$ cat src/rtl/rv_pipeline_pkg.sv
// Shared RISC-V pipeline definitions: load funct3 encodings used by the
// MEM/WB load-extension logic.
package rv_pipeline_pkg;

    localparam logic [2:0] LB  = 3'b000;
    localparam logic [2:0] LH  = 3'b001;
    localparam logic [2:0] LW  = 3'b010;
    localparam logic [2:0] LD  = 3'b011;
    localparam logic [2:0] LBU = 3'b100;
    localparam logic [2:0] LHU = 3'b101;
    localparam logic [2:0] LWU = 3'b110;

endpackage

$ cat src/rtl/mem_wb_stage.sv
// One MEM/WB register stage: asynchronous clear, flush inserts a bubble,
// stall holds contents; flush wins over stall.
module mem_wb_stage #(
    parameter int XLEN       = 32,
    parameter int REG_ADDR_W = 5
) (
    input  logic                  CLK,
    input  logic                  Reset,
    input  logic                  stall,
    input  logic                  flush,
    input  logic                  valid_d,
    input  logic                  we_d,
    input  logic                  mem_acc_d,
    input  logic [XLEN-1:0]       mem_data_d,
    input  logic [XLEN-1:0]       alu_d,
    input  logic [REG_ADDR_W-1:0] waddr_d,
    output logic                  valid_q,
    output logic                  we_q,
    output logic                  mem_acc_q,
    output logic [XLEN-1:0]       mem_data_q,
    output logic [XLEN-1:0]       alu_q,
    output logic [REG_ADDR_W-1:0] waddr_q
);

    // NOTE: non-blocking assignments, so each stage samples its upstream
    // neighbour's pre-edge value and the chain shifts by exactly one stage.
    always_ff @(posedge CLK or negedge Reset) begin
        if (!Reset) begin
            valid_q    <= 1'b0;
            we_q       <= 1'b0;
            mem_acc_q  <= 1'b0;
            mem_data_q <= '0;
            alu_q      <= '0;
            waddr_q    <= '0;
        end else if (flush) begin
            // Only the control bits matter for a bubble; data fields are don't-care.
            valid_q <= 1'b0;
            we_q    <= 1'b0;
        end else if (!stall) begin
            valid_q    <= valid_d;
            we_q       <= we_d;
            mem_acc_q  <= mem_acc_d;
            mem_data_q <= mem_data_d;
            alu_q      <= alu_d;
            waddr_q    <= waddr_d;
        end
    end

endmodule

$ cat src/rtl/mem_wb_pipeline_reg.sv
// MEM/WB pipeline register: load data extension followed by DEPTH
// stall/flush-capable register stages and the writeback data select.
module mem_wb_pipeline_reg
    import rv_pipeline_pkg::*;
#(
    parameter int XLEN       = 32,
    parameter int REG_ADDR_W = 5,
    parameter int DEPTH      = 1
) (
    input  logic                       CLK,
    input  logic                       Reset,
    input  logic                       Valid_In,
    input  logic                       Stall,
    input  logic                       Flush,
    input  logic                       Write_enable,
    input  logic                       Memory_access,
    input  logic [2:0]                 Load_Type,
    input  logic [$clog2(XLEN/8)-1:0]  Addr_Offset,
    input  logic [XLEN-1:0]            Memory_Data,
    input  logic [XLEN-1:0]            ALU_Output,
    input  logic [REG_ADDR_W-1:0]      Write_Address,
    output logic                       Valid_Out,
    output logic                       Write_Enable_Out,
    output logic                       Memory_access_Out,
    output logic [XLEN-1:0]            Memory_Data_Out,
    output logic [XLEN-1:0]            ALU_Output_Out,
    output logic [XLEN-1:0]            Wb_Data_Out,
    output logic [REG_ADDR_W-1:0]      Write_Address_out
);

    localparam int OFF_W = $clog2(XLEN/8);

    logic [OFF_W-1:0] off_h;
    logic [OFF_W-1:0] off_w;
    logic [7:0]       byte_sel;
    logic [15:0]      half_sel;
    logic [31:0]      word_sel;
    logic [XLEN-1:0]  ext_data;
    logic             we_in;

    // Offset bits below the access size are ignored by masking them off.
    assign off_h    = Addr_Offset & ~OFF_W'(1);
    assign off_w    = Addr_Offset & ~OFF_W'(3);
    assign byte_sel = 8'(Memory_Data >> {Addr_Offset, 3'b000});
    assign half_sel = 16'(Memory_Data >> {off_h, 3'b000});
    assign word_sel = 32'(Memory_Data >> {off_w, 3'b000});

    // NOTE: ext_data gets its default first, so no path through the case
    // leaves it unassigned and no latch is inferred.
    always_comb begin
        ext_data = Memory_Data;
        if (Memory_access) begin
            case (Load_Type)
                LB: begin
                    ext_data       = {XLEN{byte_sel[7]}};
                    ext_data[7:0]  = byte_sel;
                end
                LBU: begin
                    ext_data       = '0;
                    ext_data[7:0]  = byte_sel;
                end
                LH: begin
                    ext_data       = {XLEN{half_sel[15]}};
                    ext_data[15:0] = half_sel;
                end
                LHU: begin
                    ext_data       = '0;
                    ext_data[15:0] = half_sel;
                end
                LW: begin
                    if (XLEN == 64) begin
                        ext_data       = {XLEN{word_sel[31]}};
                        ext_data[31:0] = word_sel;
                    end
                end
                LWU: begin
                    if (XLEN == 64) begin
                        ext_data       = '0;
                        ext_data[31:0] = word_sel;
                    end
                end
                // LD and codes not legal for this XLEN pass the full word.
                default: ext_data = Memory_Data;
            endcase
        end
    end

    assign we_in = Write_enable & Valid_In & (Write_Address != '0);

    // Index 0 is the stage-1 input; index i+1 is the output of stage i.
    logic [DEPTH:0]          valid_c;
    logic [DEPTH:0]          we_c;
    logic [DEPTH:0]          ma_c;
    logic [XLEN-1:0]         md_c    [0:DEPTH];
    logic [XLEN-1:0]         alu_c   [0:DEPTH];
    logic [REG_ADDR_W-1:0]   waddr_c [0:DEPTH];

    assign valid_c[0] = Valid_In;
    assign we_c[0]    = we_in;
    assign ma_c[0]    = Memory_access;
    assign md_c[0]    = ext_data;
    assign alu_c[0]   = ALU_Output;
    assign waddr_c[0] = Write_Address;

    for (genvar i = 0; i < DEPTH; i++) begin : g_stage
        mem_wb_stage #(
            .XLEN       (XLEN),
            .REG_ADDR_W (REG_ADDR_W)
        ) u_stage (
            .CLK        (CLK),
            .Reset      (Reset),
            .stall      (Stall),
            .flush      ((i == 0) ? Flush : 1'b0),
            .valid_d    (valid_c[i]),
            .we_d       (we_c[i]),
            .mem_acc_d  (ma_c[i]),
            .mem_data_d (md_c[i]),
            .alu_d      (alu_c[i]),
            .waddr_d    (waddr_c[i]),
            .valid_q    (valid_c[i+1]),
            .we_q       (we_c[i+1]),
            .mem_acc_q  (ma_c[i+1]),
            .mem_data_q (md_c[i+1]),
            .alu_q      (alu_c[i+1]),
            .waddr_q    (waddr_c[i+1])
        );
    end

    assign Valid_Out         = valid_c[DEPTH];
    assign Write_Enable_Out  = we_c[DEPTH];
    assign Memory_access_Out = ma_c[DEPTH];
    assign Memory_Data_Out   = md_c[DEPTH];
    assign ALU_Output_Out    = alu_c[DEPTH];
    assign Write_Address_out = waddr_c[DEPTH];
    assign Wb_Data_Out       = Memory_access_Out ? Memory_Data_Out : ALU_Output_Out;

endmodule

$ cat config.mk
export PLATFORM = ihp-sg13g2
export DESIGN_NAME = mem_wb_pipeline_reg
export DESIGN_NICKNAME = d
export VERILOG_FILES = /design/src/rtl/rv_pipeline_pkg.sv /design/src/rtl/mem_wb_stage.sv /design/src/rtl/mem_wb_pipeline_reg.sv
export SDC_FILE = /design/constraint.sdc
export NUM_CORES = 1
export LEC_CHECK = 0
export ABC_CLOCK_PERIOD_IN_PS = 1000
export BUFFER_PORTS_ARGS = -buffer_cell sg13g2_buf_4
export CAP_MARGIN = 10
export CORE_MARGIN = 25
export CORE_UTILIZATION = 45
export DETAILED_ROUTE_END_ITERATION = 8
export PLACE_DENSITY = 0.79
export SLEW_MARGIN = 30
export SYNTH_ARGS = -nofsm -noshare
export SYNTH_HDL_FRONTEND = slang
export SYNTH_HIERARCHICAL = 1
export SYNTH_SLANG_ARGS = --single-unit
$ cat constraint.sdc
create_clock -name CLK -period 1 [get_ports CLK]
set_clock_uncertainty 0.15 [all_clocks]
set_input_delay 0.05 -clock CLK [delete_from_list [all_inputs] [get_ports CLK]]
set_output_delay 0.05 -clock CLK [all_outputs]
set_load 0.005 [all_outputs]
==> Word-level counts from Yosys, hierarchy flattened <==
Index checks and enable logic that the tools add are counted.
{ "totals": {"register_bits": 72, "in_bits": 81, "out_inout_bits": 104} }
{ "op_classes": {"eq_ne": 4, "n_shift": 2, "n_mux": 7, "bitwise": 4, "n_reduce_logical": 3} }
{ "ops": {"columns": ["cell", "count"], "rows": [
  ["one-hot mux 32 bit (4 select lines)", 1],
  ["2-to-1 mux 32 bit", 2],
  ["right shift 32 x 5 -> 16 bit", 1],
  ["right shift 32 x 5 -> 8 bit", 1],
  ["== test 3 bit (second input constant)", 2],
  ["nonzero test 5 bit", 1],
  ["2-to-1 mux 1 bit", 4],
  ["== test 3 x 1 -> 1 bit (second input constant)", 1],
  ["zero test 3 bit", 1],
  ["bitwise AND 1 bit", 2],
  ["!= test 2 x 1 -> 1 bit (second input constant)", 1],
  ["NOT 1 bit", 2],
  ["AND reduction 2 bit", 1]
]} }

==> Logic depth before layout (Yosys ltp) <==
Gate-level depths: netlist of run 1.
{ "depth": {"ltp_word": 4, "depth_mapped": 7, "ltp_nobuf": 5} }

==> Cells and area by module <==
Netlist of run 1, hierarchy kept.
{ "modules_own_cells": {"columns": ["mod", "instances", "cells_each", "area_per_inst_um2", "seq_area_each_um2"], "rows": [
  ["mem_wb_stage", 1, 157, 5200.1, 3527.2],
  ["mem_wb_pipeline_reg", 1, 163, 1915.4, 0.0]
]} }

==> Least setup slack after synthesis of run 1 <==
OpenSTA, ideal clock, no wires.
{ "synth_path": {"kind": "input-to-reg", "startpoint": "in Addr_Offset[0]", "endpoint": "reg g_stage[0].u_stage.mem_data_q[27]", "arrival_time_ps": 704, "setup_slack_ps": 24, "path_stages": 7, "n_path_buf": 2, "cell_sequence": "mux2_1 > mux2_1 > nand3_1 > buf_8 > buf_8 > nand3_1 > mux2_1"} }
{ "synth_between": {"elab_chain_len": 3} }
{ "synth_rtl": {"columns": ["item", "line_no", "source"], "rows": [
  ["start, declared", "mem_wb_pipeline_reg.sv:18", "input logic [$clog2(XLEN/8)-1:0] Addr_Offset,"],
  ["right shift 32 x 5 -> 8 bit", "mem_wb_pipeline_reg.sv:44", "assign byte_sel = 8'(Memory_Data >> {Addr_Offset, 3'b000});"],
  ["one-hot mux 32 bit (4 select lines)", "mem_wb_pipeline_reg.sv:53", "case (Load_Type)"],
  ["2-to-1 mux 32 bit", "mem_wb_pipeline_reg.sv:52", "if (Memory_access) begin"],
  ["net ext_data[27]", "mem_wb_pipeline_reg.sv:38", "logic [XLEN-1:0] ext_data;"],
  ["end signal, assigned", "mem_wb_stage.sv:43", "mem_data_q <= mem_data_d;"],
  ["end, declared", "mem_wb_stage.sv:20", "output logic [XLEN-1:0] mem_data_q,"]
]} }
The timed path passes the listed nets, and every way through them passes these cells.
A chain may end at the register's enable or synchronous reset.

==> Final worst setup path of run 1 <==
{ "layout_path": {"startpoint": "in Stall", "endpoint": "reg g_stage[0].u_stage.waddr_q[1]"} }
{ "layout_between": {"elab_chain_len": 2} }
{ "layout_rtl": {"columns": ["item", "line_no", "source"], "rows": [
  ["start, declared", "mem_wb_pipeline_reg.sv:13", "input logic Stall,"],
  ["NOT 1 bit (no line)", null, null],
  ["AND reduction 2 bit (no line)", null, null],
  ["end signal, assigned", "mem_wb_stage.sv:45", "waddr_q <= waddr_d;"],
  ["end, declared", "mem_wb_stage.sv:22", "output logic [REG_ADDR_W-1:0] waddr_q"]
]} }
Every way passes these cells.

==> impl_metrics.tcl, run 1 <==
set metrics [dict create \
    slowest_delay_ns 0.38 \
    place_area_um2 9990 \
    grt_antenna_before_repair 0 \
    drtPass1Iterations 4 \
    critPathMaxFanout 5 \
    synth.most_common_cell "mux2_1" \
    worst_ir_drop_vdd_mv 11.0 \
    port_buffers 184 \
    synthTopCellsByCount "118 x mux2_1, 72 x dfrbpq_1, 38 x nand2_1" \
    tightest_slew_ns 0.218 \
    ys_seq_elements 72 \
    finalMaxSlewViolations 0 \
    netlist.area_leader.share_pct 49.6 \
    clkTransAtPathRegs_ns 0.03 \
    syn_area_um2 7120 \
    required_ns 1.06 \
    path_class "input pin to flop" \
    min-delay-path-class "input pin to flop" \
    cp_slowest_cell "dlygate4sd3_1" \
    postSynthAreaPerCell_um2 22.2 \
    area_growth_pct 68.2 \
    core_um2 15200 \
    avgViaCountPerCell 5.73 \
    tapCellCount 0 \
    fanout_violations 1 \
    dpl.cell_count 548 \
    finalCritPeriodShare_pct 127 \
    drt_wl_total_um 22800 \
    final_cell_area_um2 12000 \
    dieArea_um2 30900 \
    drc 0 \
    nets 733 \
    slew_headroom_pct 91.3 \
    whs_ns -0.00285 \
    die_h_um 176 \
    clock_latency_ns 0.33 \
    ys.flop_type "dfrbpq_1" \
    clock.fmax_mhz 785 \
    cts_tree "done" \
    powerDensity_nw_per_um2 768 \
    reg2reg_from "g_stage[0].u_stage/mem_acc_q$_DFFE_PN0P_" \
    track_usage_pct 9.73 \
    synthTopCellsByArea "dfrbpq_1 50%, mux2_1 30%, buf_16 4.5%" \
    grt_first_pass_wirelength_um 32800 \
    fillerInstances 541 \
    avgRoutedWirePerCell_um 34.7 \
    placementRows 32 \
    arrival_ns 1.34 \
    synth_top_area_cell "dfrbpq_1" \
    root_buffer "buf_4" \
    diodes 0 \
    cts_buffers 17 \
    vias 3768 \
    place_congestion 0.594 \
    power.leakage_nw 347 \
    rsz0062_at_grt "true" \
    startpoint "Stall" \
    grt_pass1_vias 4091 \
    dp_hpwl_um 16700 \
    htreeDepth 4 \
    yosysWarnings 4 \
    final-hold-violation-count 1 \
    min_period_ns 1.27 \
    end_kind "flop" \
    crit_top_cell "buf_2" \
    min_from "Write_Address[3]" \
    outcome "finished, violations left" \
    setup_ws_ns -0.273 \
    final_cells 658 \
    crit_path_start_kind "input pin" \
    synth.net_count 401 \
    drt_iter0_markers 270 \
    p_total_mw 9.20 \
    clk_path_buf_depth 2 \
    grt_max_degree 17 \
    drive_above_1_share_pct 38.0 \
    ant_nets 0 \
    violations "hold timing, fanout limit, setup timing" \
    drv_cap 0 \
    die_w_um 176 \
    overflow 0 \
    yosysSeqAreaShare_pct 49.6 \
    synth_cell_type_count 23 \
    clock-sinks 72 \
    setup_viol 102 \
    synthCells 320 \
    path_cells "buf_4, dlygate4sd3_1, dlygate4sd2_1, nor2_2, buf_2, buf_8, buf_2, mux2_1" \
    initial_core_util_pct 47.0 \
    pin_count 185 \
]
## where the power goes
| part | switching [mW] | internal [mW] |
|---|---|---|
| logic | 0.778 | 1.69 |
| registers | 0.265 | 4.41 |
| clock network | 0.832 | 1.23 |
| total | 1.88 | 7.32 |
## metal layers
metal   part of all wire, %  wire length, um  GRT usage (%)
Metal3                   42             9570           14.4
Metal2                   54            12300           25.4
Metal5                    0                0              0
Metal4                  4.0              917          0.404
## kinds of logic after synthesis
family          synth area share, %
compound gates                 4.20
buf+inv                        7.60
flops                          49.6
mux                            30.1
simple gates                   8.54
## timing repair
| action | 4_1_cts | 5_1_grt |
|---|---|---|
| hold endpoints to repair | 98 | 3 |
| pin swaps | 0 | 1 |
| setup buffers | 3 | 3 |
| gates resized for setup | 10 | 13 |
| hold buffers | 76 | 5 |
| setup endpoints to repair | 33 | 91 |
## layout make-up
type,instances,area (um2),share of cell area (%)
inverter,4,23.6,0.197
clock inverter,8,43.5,0.364
timing repair buffer,335,4940,41.2
sequential,72,3530,29.5
clock buffer,17,392,3.27
multi-input combinational,222,3050,25.5
## stage by stage
stage	setup TNS, ns	util [%]	setup WS, ns
3_5_place_dp	-3.65	65.9	-0.177
6_report	-20.27	79.0	-0.273
3_3_place_gp	-3.05	65.9	-0.130
4_1_cts	-7.01	77.9	-0.209
2_1_floorplan	0	-	0.0245
5_1_grt	-22.07	79.0	-0.268
## state kept, by name (all words and copies together), names as in the netlist
signal / count
g_stage.u_stage/alu_q: 32
g_stage.u_stage/mem_acc_q: 1
g_stage.u_stage/mem_data_q: 32
g_stage.u_stage/valid_q: 1
g_stage.u_stage/waddr_q: 5
g_stage.u_stage/we_q: 1
## path summary, 6_finish.rpt
kind                                                            endpoint  slack (ns)  cells after the start
max reg2reg                     g_stage[0].u_stage/mem_acc_q$_DFFE_PN0P_        0.22                      3
min                                  g_stage[0].u_stage/we_q$_DFFE_PN0P_      -0.003                      5
max                            g_stage[0].u_stage/waddr_q[1]$_DFFE_PN0P_       -0.27                      8
max in group asynchronous       g_stage[0].u_stage/alu_q[14]$_DFFE_PN0P_        0.21                      4
min in group asynchronous  g_stage[0].u_stage/mem_data_q[22]$_DFFE_PN0P_        0.27                      3
min reg2reg                          g_stage[0].u_stage/we_q$_DFFE_PN0P_        0.17                      2
## critical path, delay by kind of cell
kind,cells,cell delay [ns]
AND/OR/NAND/NOR,1,0.12
multiplexers,1,0.19
buffers and inverters,6,0.97
## cell usage in the layout (no fill, tap or decap), drive strengths merged, types with 4 or more instances in the layout
| cell type | instances |
|---|---|
| dlygate4sd3 | 78 |
| buf | 273 |
| o21ai | 9 |
| a22oi | 15 |
| nand2 | 39 |
| dfrbpq | 72 |
| nor2 | 4 |
| inv | 12 |
| a21oi | 6 |
| mux2 | 118 |
| nand3 | 19 |
| nand2b | 7 |
Note: power is estimated with default switching activity, not from simulation.
==> run 2, diff against run 1 <==
--- a/config.mk
+++ b/config.mk
@@ -5,13 +5,15 @@
 export SDC_FILE = /design/constraint.sdc
 export NUM_CORES = 1
 export LEC_CHECK = 0
-export ABC_CLOCK_PERIOD_IN_PS = 1000
+export ABC_CLOCK_PERIOD_IN_PS = 1400
 export BUFFER_PORTS_ARGS = -buffer_cell sg13g2_buf_4
 export CAP_MARGIN = 10
 export CORE_MARGIN = 25
-export CORE_UTILIZATION = 45
+export CORE_UTILIZATION = 50
+export CTS_BUF_LIST = sg13g2_buf_16
 export DETAILED_ROUTE_END_ITERATION = 8
-export PLACE_DENSITY = 0.79
+export PLACE_DENSITY = 0.83
+export SETUP_SLACK_MARGIN = 0.15
 export SLEW_MARGIN = 30
 export SYNTH_ARGS = -nofsm -noshare
 export SYNTH_HDL_FRONTEND = slang
==> constraint.sdc (replaced) <==
create_clock -name CLK -period 1.4 [get_ports CLK]
set_clock_uncertainty 0.15 [all_clocks]
set_input_delay 0.07 -clock CLK [delete_from_list [all_inputs] [get_ports CLK]]
set_output_delay 0.07 -clock CLK [all_outputs]
set_load 0.005 [all_outputs]
==> impl_metrics.tcl, run 2 (same netlist as run 1, synthesis figures left out) <==
set metrics [dict create \
    wl_metal3_um 9250 \
    fanout_violations 1 \
    r2r_end "g_stage[0].u_stage/valid_q$_DFFE_PN0P_" \
    end_kind "primary output" \
    place_ws_ns 0.124 \
    arrival_ns 0.98 \
    reg2reg_from "g_stage[0].u_stage/valid_q$_DFFE_PN0P_" \
    clk_path_buf_depth 2 \
    avgRoutedWirePerCell_um 34.3 \
    clkTransAtPathRegs_ns 0.02 \
    tightest_slew_ns 0.331 \
    initial_core_util_pct 51.2 \
    critPathMaxFanout 8 \
    setup_viol 0 \
    grt_pass1_vias 3764 \
    port_buffers 184 \
    worst_ir_drop_vdd_mv 11.2 \
    power_frac_comb_pct 21.2 \
    grt_antenna_before_repair 0 \
    vias 3451 \
    die_w_um 169 \
    final-hold-violation-count 0 \
    holdPathEnd "g_stage[0].u_stage/mem_data_q[28]$_DFFE_PN0P_" \
    crit_path_start_kind "flop" \
    routed-wl-metal4_um 361 \
    clock_latency_ns 0.21 \
    p_seq_share_pct 45.3 \
    path_class "flop to primary output" \
    reg2reg_depth 3 \
    dp_hpwl_um 16100 \
    ant_nets 0 \
    internal_power_mw 5.98 \
    track_usage_pct 9.64 \
    violations "fanout limit" \
    diodes 0 \
    dpl.cell_count 523 \
    drc 0 \
    fin_tns_setup_ns 0 \
    final_cell_mix "189 x buf_4, 118 x mux2_1, 71 x dfrbpq_1" \
    p_total_mw 7.37 \
    cts_tree "done" \
    drt_wl_total_um 20500 \
    htreeDepth 4 \
    p_sw_mw 1.39 \
    min-delay-path-class "input pin to flop" \
    nets 674 \
    placementRows 31 \
    finalCritPeriodShare_pct 86.0 \
    finalMaxSlewViolations 0 \
    post-cts-setup-buffer-count 0 \
    clock.fmax_mhz 831 \
    area_growth_pct 59.3 \
    tapCellCount 0 \
    drt_iter0_markers 179 \
    slew_headroom_pct 86.8 \
    pin_count 185 \
    min_path_cells 4 \
    fillerInstances 454 \
    top_regs "g_stage.u_stage/alu_q x32, g_stage.u_stage/mem_data_q x32, g_stage.u_stage/waddr_q x5" \
    reg2reg_slack_ns 0.45 \
    rsz0062_at_grt "false" \
    clock-sinks 72 \
    overflow 0 \
    p_clk_share_pct 33.5 \
    min_from "Memory_Data[28]" \
    grt_first_pass_wirelength_um 29900 \
    power.leakage_nw 302 \
    drv_cap 0 \
    root_buffer "buf_16" \
    die_h_um 169 \
    required_ns 1.18 \
    utilization_pct 81.6 \
    outcome "finished, violations left" \
    setup_ws_ns 0.196 \
    wl_metal2_um 10900 \
    grt_max_degree 17 \
    powerDensity_nw_per_um2 650 \
    place_congestion 0.585 \
    cts_buffers 17 \
    layout_commonest_cell "buf_4" \
    min_period_ns 1.20 \
    core_um2 13900 \
    dieArea_um2 28700 \
    p_sw_share_pct 18.9 \
    drive_above_1_share_pct 36.2 \
    avgViaCountPerCell 5.76 \
    drtPass1Iterations 4 \
    final_cells 599 \
]
==> run 2: per-layer routing <==
metal   global-route usage, %  vias to the layer above  part of all wire, %
Metal5                      0                        -                    0
Metal4                      0                        0                  1.8
Metal3                   15.3                       51                   45
Metal2                   24.2                     1630                   53
Metal1                      -                     1770                    -
==> run 2: worst max-delay path by stage <==
stage | endpoint | from | slack (ns)
floorplan | g_stage[0].u_stage/mem_data_q[27]$_DFFE_PN0P_ | Addr_Offset[0] | 0.40
global placement | g_stage[0].u_stage/mem_data_q[30]$_DFFE_PN0P_ | Addr_Offset[0] | 0.18
detailed placement | g_stage[0].u_stage/mem_data_q[26]$_DFFE_PN0P_ | Addr_Offset[0] | 0.12
CTS | Wb_Data_Out[6] | g_stage[0].u_stage/mem_acc_q$_DFFE_PN0P_ | 0.14
global route | Wb_Data_Out[2] | g_stage[0].u_stage/mem_acc_q$_DFFE_PN0P_ | 0.16
finish | Wb_Data_Out[2] | g_stage[0].u_stage/mem_acc_q$_DFFE_PN0P_ | 0.20
==> run 2: repair_timing <==
action,4_1_cts,5_1_grt
hold buffers,50,1
endpoints found under the setup margin,8,21
endpoints found under the hold margin,51,1
gates resized for setup,2,1
gates cloned,0,0
==> run 2: area by class of cell <==
class	instances	area [um2]	area share, %
flip-flops and latches	72	3530	31.1
multi-input cells	222	3050	26.9
clock inverters	8	43.5	0.384
inverters	4	23.6	0.208
repair buffers	276	3920	34.6
clock buffers	17	771	6.80
==> run 2: worst max-delay path: stages, from the launching register on <==
cell	delay [ns]
dfrbpq_2	0.22
buf_1	0.24
mux2_1	0.23
buf_4	0.08
==> run 2: power by group through the flow <==
stage,clock [mW],sequential (mW),combinational [mW]
6_report,2.47,3.34,1.56
5_1_grt,2.58,3.38,1.67
4_1_cts,2.48,3.34,1.56
3_5_place_dp,0,3.35,1.46
3_3_place_gp,0,3.34,1.43
2_1_floorplan,0,3.29,0.562
==> run 2: metrics by stage <==
stage	hold slack (ns)	instance area, um2
floorplan	-0.0273	7120
global placement	0.0570	9670
detailed placement	0.0604	9670
CTS	0.00380	11300
global route	0.00305	11300
finish	0.0228	11300
==> run 3, diff against run 2 <==
--- a/config.mk
+++ b/config.mk
@@ -5,11 +5,12 @@
 export SDC_FILE = /design/constraint.sdc
 export NUM_CORES = 1
 export LEC_CHECK = 0
+export ABC_AREA = 1
 export ABC_CLOCK_PERIOD_IN_PS = 1400
 export BUFFER_PORTS_ARGS = -buffer_cell sg13g2_buf_4
 export CAP_MARGIN = 10
 export CORE_MARGIN = 25
-export CORE_UTILIZATION = 50
+export CORE_UTILIZATION = 52
 export CTS_BUF_LIST = sg13g2_buf_16
 export DETAILED_ROUTE_END_ITERATION = 8
 export PLACE_DENSITY = 0.83
==> impl_metrics.tcl, run 3 <==
set metrics [dict create \
    outcome "finished, violations left" \
    violations "fanout limit" \
    tapCellCount 0 \
    port_buffers 184 \
    synthTopCellsByArea "dfrbpq_1 43%, nor2b_1 7.9%, nor3_1 7.9%" \
    dp_hpwl_um 19500 \
    drv_cap 0 \
    critPathBufInv 5 \
    synth_top_area_cell "dfrbpq_1" \
    cts_tree "done" \
    ant_nets 0 \
    yosysSeqAreaShare_pct 43.2 \
    diodes 0 \
    synth.most_common_cell "nand2_1" \
    r2r_end "g_stage[0].u_stage/alu_q[18]$_DFFE_PN0P_" \
    overflow 0 \
    clock.fmax_mhz 792 \
    grt_antenna_before_repair 0 \
    initial_core_util_pct 54.1 \
    min_period_ns 1.26 \
    vias 5000 \
    die_h_um 175 \
    fanout_violations 1 \
    nets 956 \
    startpoint "Flush" \
    clkTransAtPathRegs_ns 0.02 \
    grt_max_degree 17 \
    drc 0 \
    drive_above_1_share_pct 26.3 \
    synth_cell_type_count 21 \
    synthTopCellsByCount "87 x nand2_1, 81 x inv_1, 73 x nor2_1" \
    drtPass1Iterations 4 \
    finalMaxSlewViolations 0 \
    postSynthAreaPerCell_um2 13.7 \
    arrival_ns 1.21 \
    slew_headroom_pct 82.8 \
    dieArea_um2 30800 \
    track_usage_pct 11.3 \
    top_regs "g_stage.u_stage/alu_q x32, g_stage.u_stage/mem_data_q x32, g_stage.u_stage/waddr_q x5" \
    path_class "input pin to flop" \
    yosysWarnings 4 \
    slowest_delay_ns 0.38 \
    min-delay-path-class "input pin to flop" \
    htreeDepth 4 \
    cts_buffers 17 \
    path_cells "buf_4, buf_1, buf_1, buf_1, nor3_2, nor2_1, dlygate4sd3_1" \
    worst_ir_drop_vdd_mv 17.4 \
    finalCritPeriodShare_pct 90.2 \
    crit_top_cell "buf_1" \
    grt_pass1_vias 5084 \
    ys_seq_elements 72 \
    placementRows 32 \
    reg2reg_depth 4 \
    grt_first_pass_wirelength_um 38900 \
    power.leakage_nw 306 \
    fin_tns_setup_ns 0 \
    reg2reg_from "g_stage[0].u_stage/alu_q[18]$_DFFE_PN0P_" \
    rsz0062_at_grt "true" \
    place_congestion 0.600 \
    reg2reg_slack_ns 0.33 \
    clock-sinks 72 \
    layout_commonest_cell "buf_4" \
    setup_viol 0 \
    avgViaCountPerCell 5.68 \
    pin_count 185 \
    final-hold-violation-count 0 \
    min_path_cells 5 \
    area_growth_pct 52.4 \
    cp_slowest_cell "dlygate4sd3_1" \
    clk_path_buf_depth 2 \
    utilization_pct 82.5 \
    critPathMaxFanout 8 \
    avgRoutedWirePerCell_um 29.2 \
    synth.net_count 679 \
    path_delay_family "buffers and inverters" \
    netlist.area_leader.share_pct 43.2 \
    die_w_um 175 \
    synthCells 598 \
    ys.flop_type "dfrbpq_1" \
    root_buffer "buf_16" \
    final_cell_mix "187 x buf_4, 89 x inv_1, 87 x nand2_1" \
    syn_area_um2 8170 \
    min_from "Memory_Data[9]" \
    end_kind "flop" \
    required_ns 1.35 \
    drt_iter0_markers 313 \
    crit_path_start_kind "input pin" \
    holdPathEnd "g_stage[0].u_stage/mem_data_q[9]$_DFFE_PN0P_" \
    powerDensity_nw_per_um2 580 \
    core_um2 15100 \
    drt_wl_total_um 25800 \
    tightest_slew_ns 0.431 \
    clock_latency_ns 0.21 \
]
==> run 3: changes by cell type after synthesis, moves of 12 or more <==
cell | previous run | this run
nor2_1 | 3 | 73
nor2b_1 | 1 | 71
inv_1 | 3 | 81
nand2_1 | 38 | 87
buf_1 | 8 | 22
o21ai_1 | 9 | 29
mux2_1 | 118 | 32
nand3_1 | 19 | 7
a22oi_1 | 15 | 0
nor3_1 | 0 | 71
==> run 3: kinds of logic after synthesis <==
family                 share of synthesized area, %
AND/OR/NAND/NOR                                34.5
AO/OA/AOI/OAI                                  3.55
flip-flops                                     43.2
multiplexers                                   7.10
buffers and inverters                          11.7
==> run 3: worst reg2reg max path: cells and delay by family, from the launching register on <==
| kind | cells | stage delay [ns] |
|---|---|---|
| and+or+nand+nor | 2 | 0.16 |
| buffers and inverters | 2 | 0.44 |
| DFF | 1 | 0.20 |
==> run 3: metal layers <==
layer   vias to the layer above  global-route usage (%)  part of all wire [%]  wire length [um]
Metal1                     2471                       -                     -                 -
Metal2                     2332                    30.5                    55             14300
Metal3                      197                    15.8                    40             10300
Metal4                        0                   0.722                   4.8              1240
Metal5                        -                       0                     0                 0
==> run 3: worst max path at each step <==
stage	end	cells past startpoint
finish	g_stage[0].u_stage/alu_q[18]$_DFFE_PN0P_	7
global route	g_stage[0].u_stage/alu_q[18]$_DFFE_PN0P_	7
CTS	Wb_Data_Out[8]	3
detailed placement	g_stage[0].u_stage/mem_data_q[15]$_DFFE_PN0P_	10
global placement	g_stage[0].u_stage/mem_data_q[19]$_DFFE_PN0P_	11
floorplan	g_stage[0].u_stage/mem_data_q[27]$_DFFE_PN0P_	12
==> run 3: area by class of cell <==
type / instances / area (um2)
fillers: 509 / 2640
clock inverters: 8 / 43.5
repair buffers: 296 / 3950
flip-flops and latches: 72 / 3530
inverters: 84 / 466
multi-input cells: 404 / 3700
clock buffers: 17 / 771
==> run 3: what timing repair did <==
| action | 4_1_cts | 5_1_grt |
|---|---|---|
| endpoints found under the hold margin | 46 | 1 |
| resized for setup | 2 | 4 |
| hold buffers | 46 | 1 |
| setup endpoints to repair | 10 | 21 |
| setup buffers | 0 | 0 |
==> run 3: stage by stage <==
stage | total power [mW] | hold WS (ns) | cells | setup slack (ns) | area (um2)
floorplan | 3.75 | 0.0170 | 598 | 0.333 | 8170
global route | 7.48 | 0.00676 | 881 | 0.121 | 12500
detailed placement | 4.62 | 0.100 | 809 | 0.107 | 10900
finish | 7.23 | 0.0207 | 881 | 0.137 | 12500
global placement | 4.58 | 0.104 | 809 | 0.195 | 10900
CTS | 7.21 | 0.00205 | 880 | 0.151 | 12400
==> run 3: power breakdown <==
part / switching (mW) / internal [mW]
Sequential: 0.165 / 3.02
Clock: 0.723 / 1.77
Combinational: 0.605 / 0.948
Total: 1.49 / 5.73
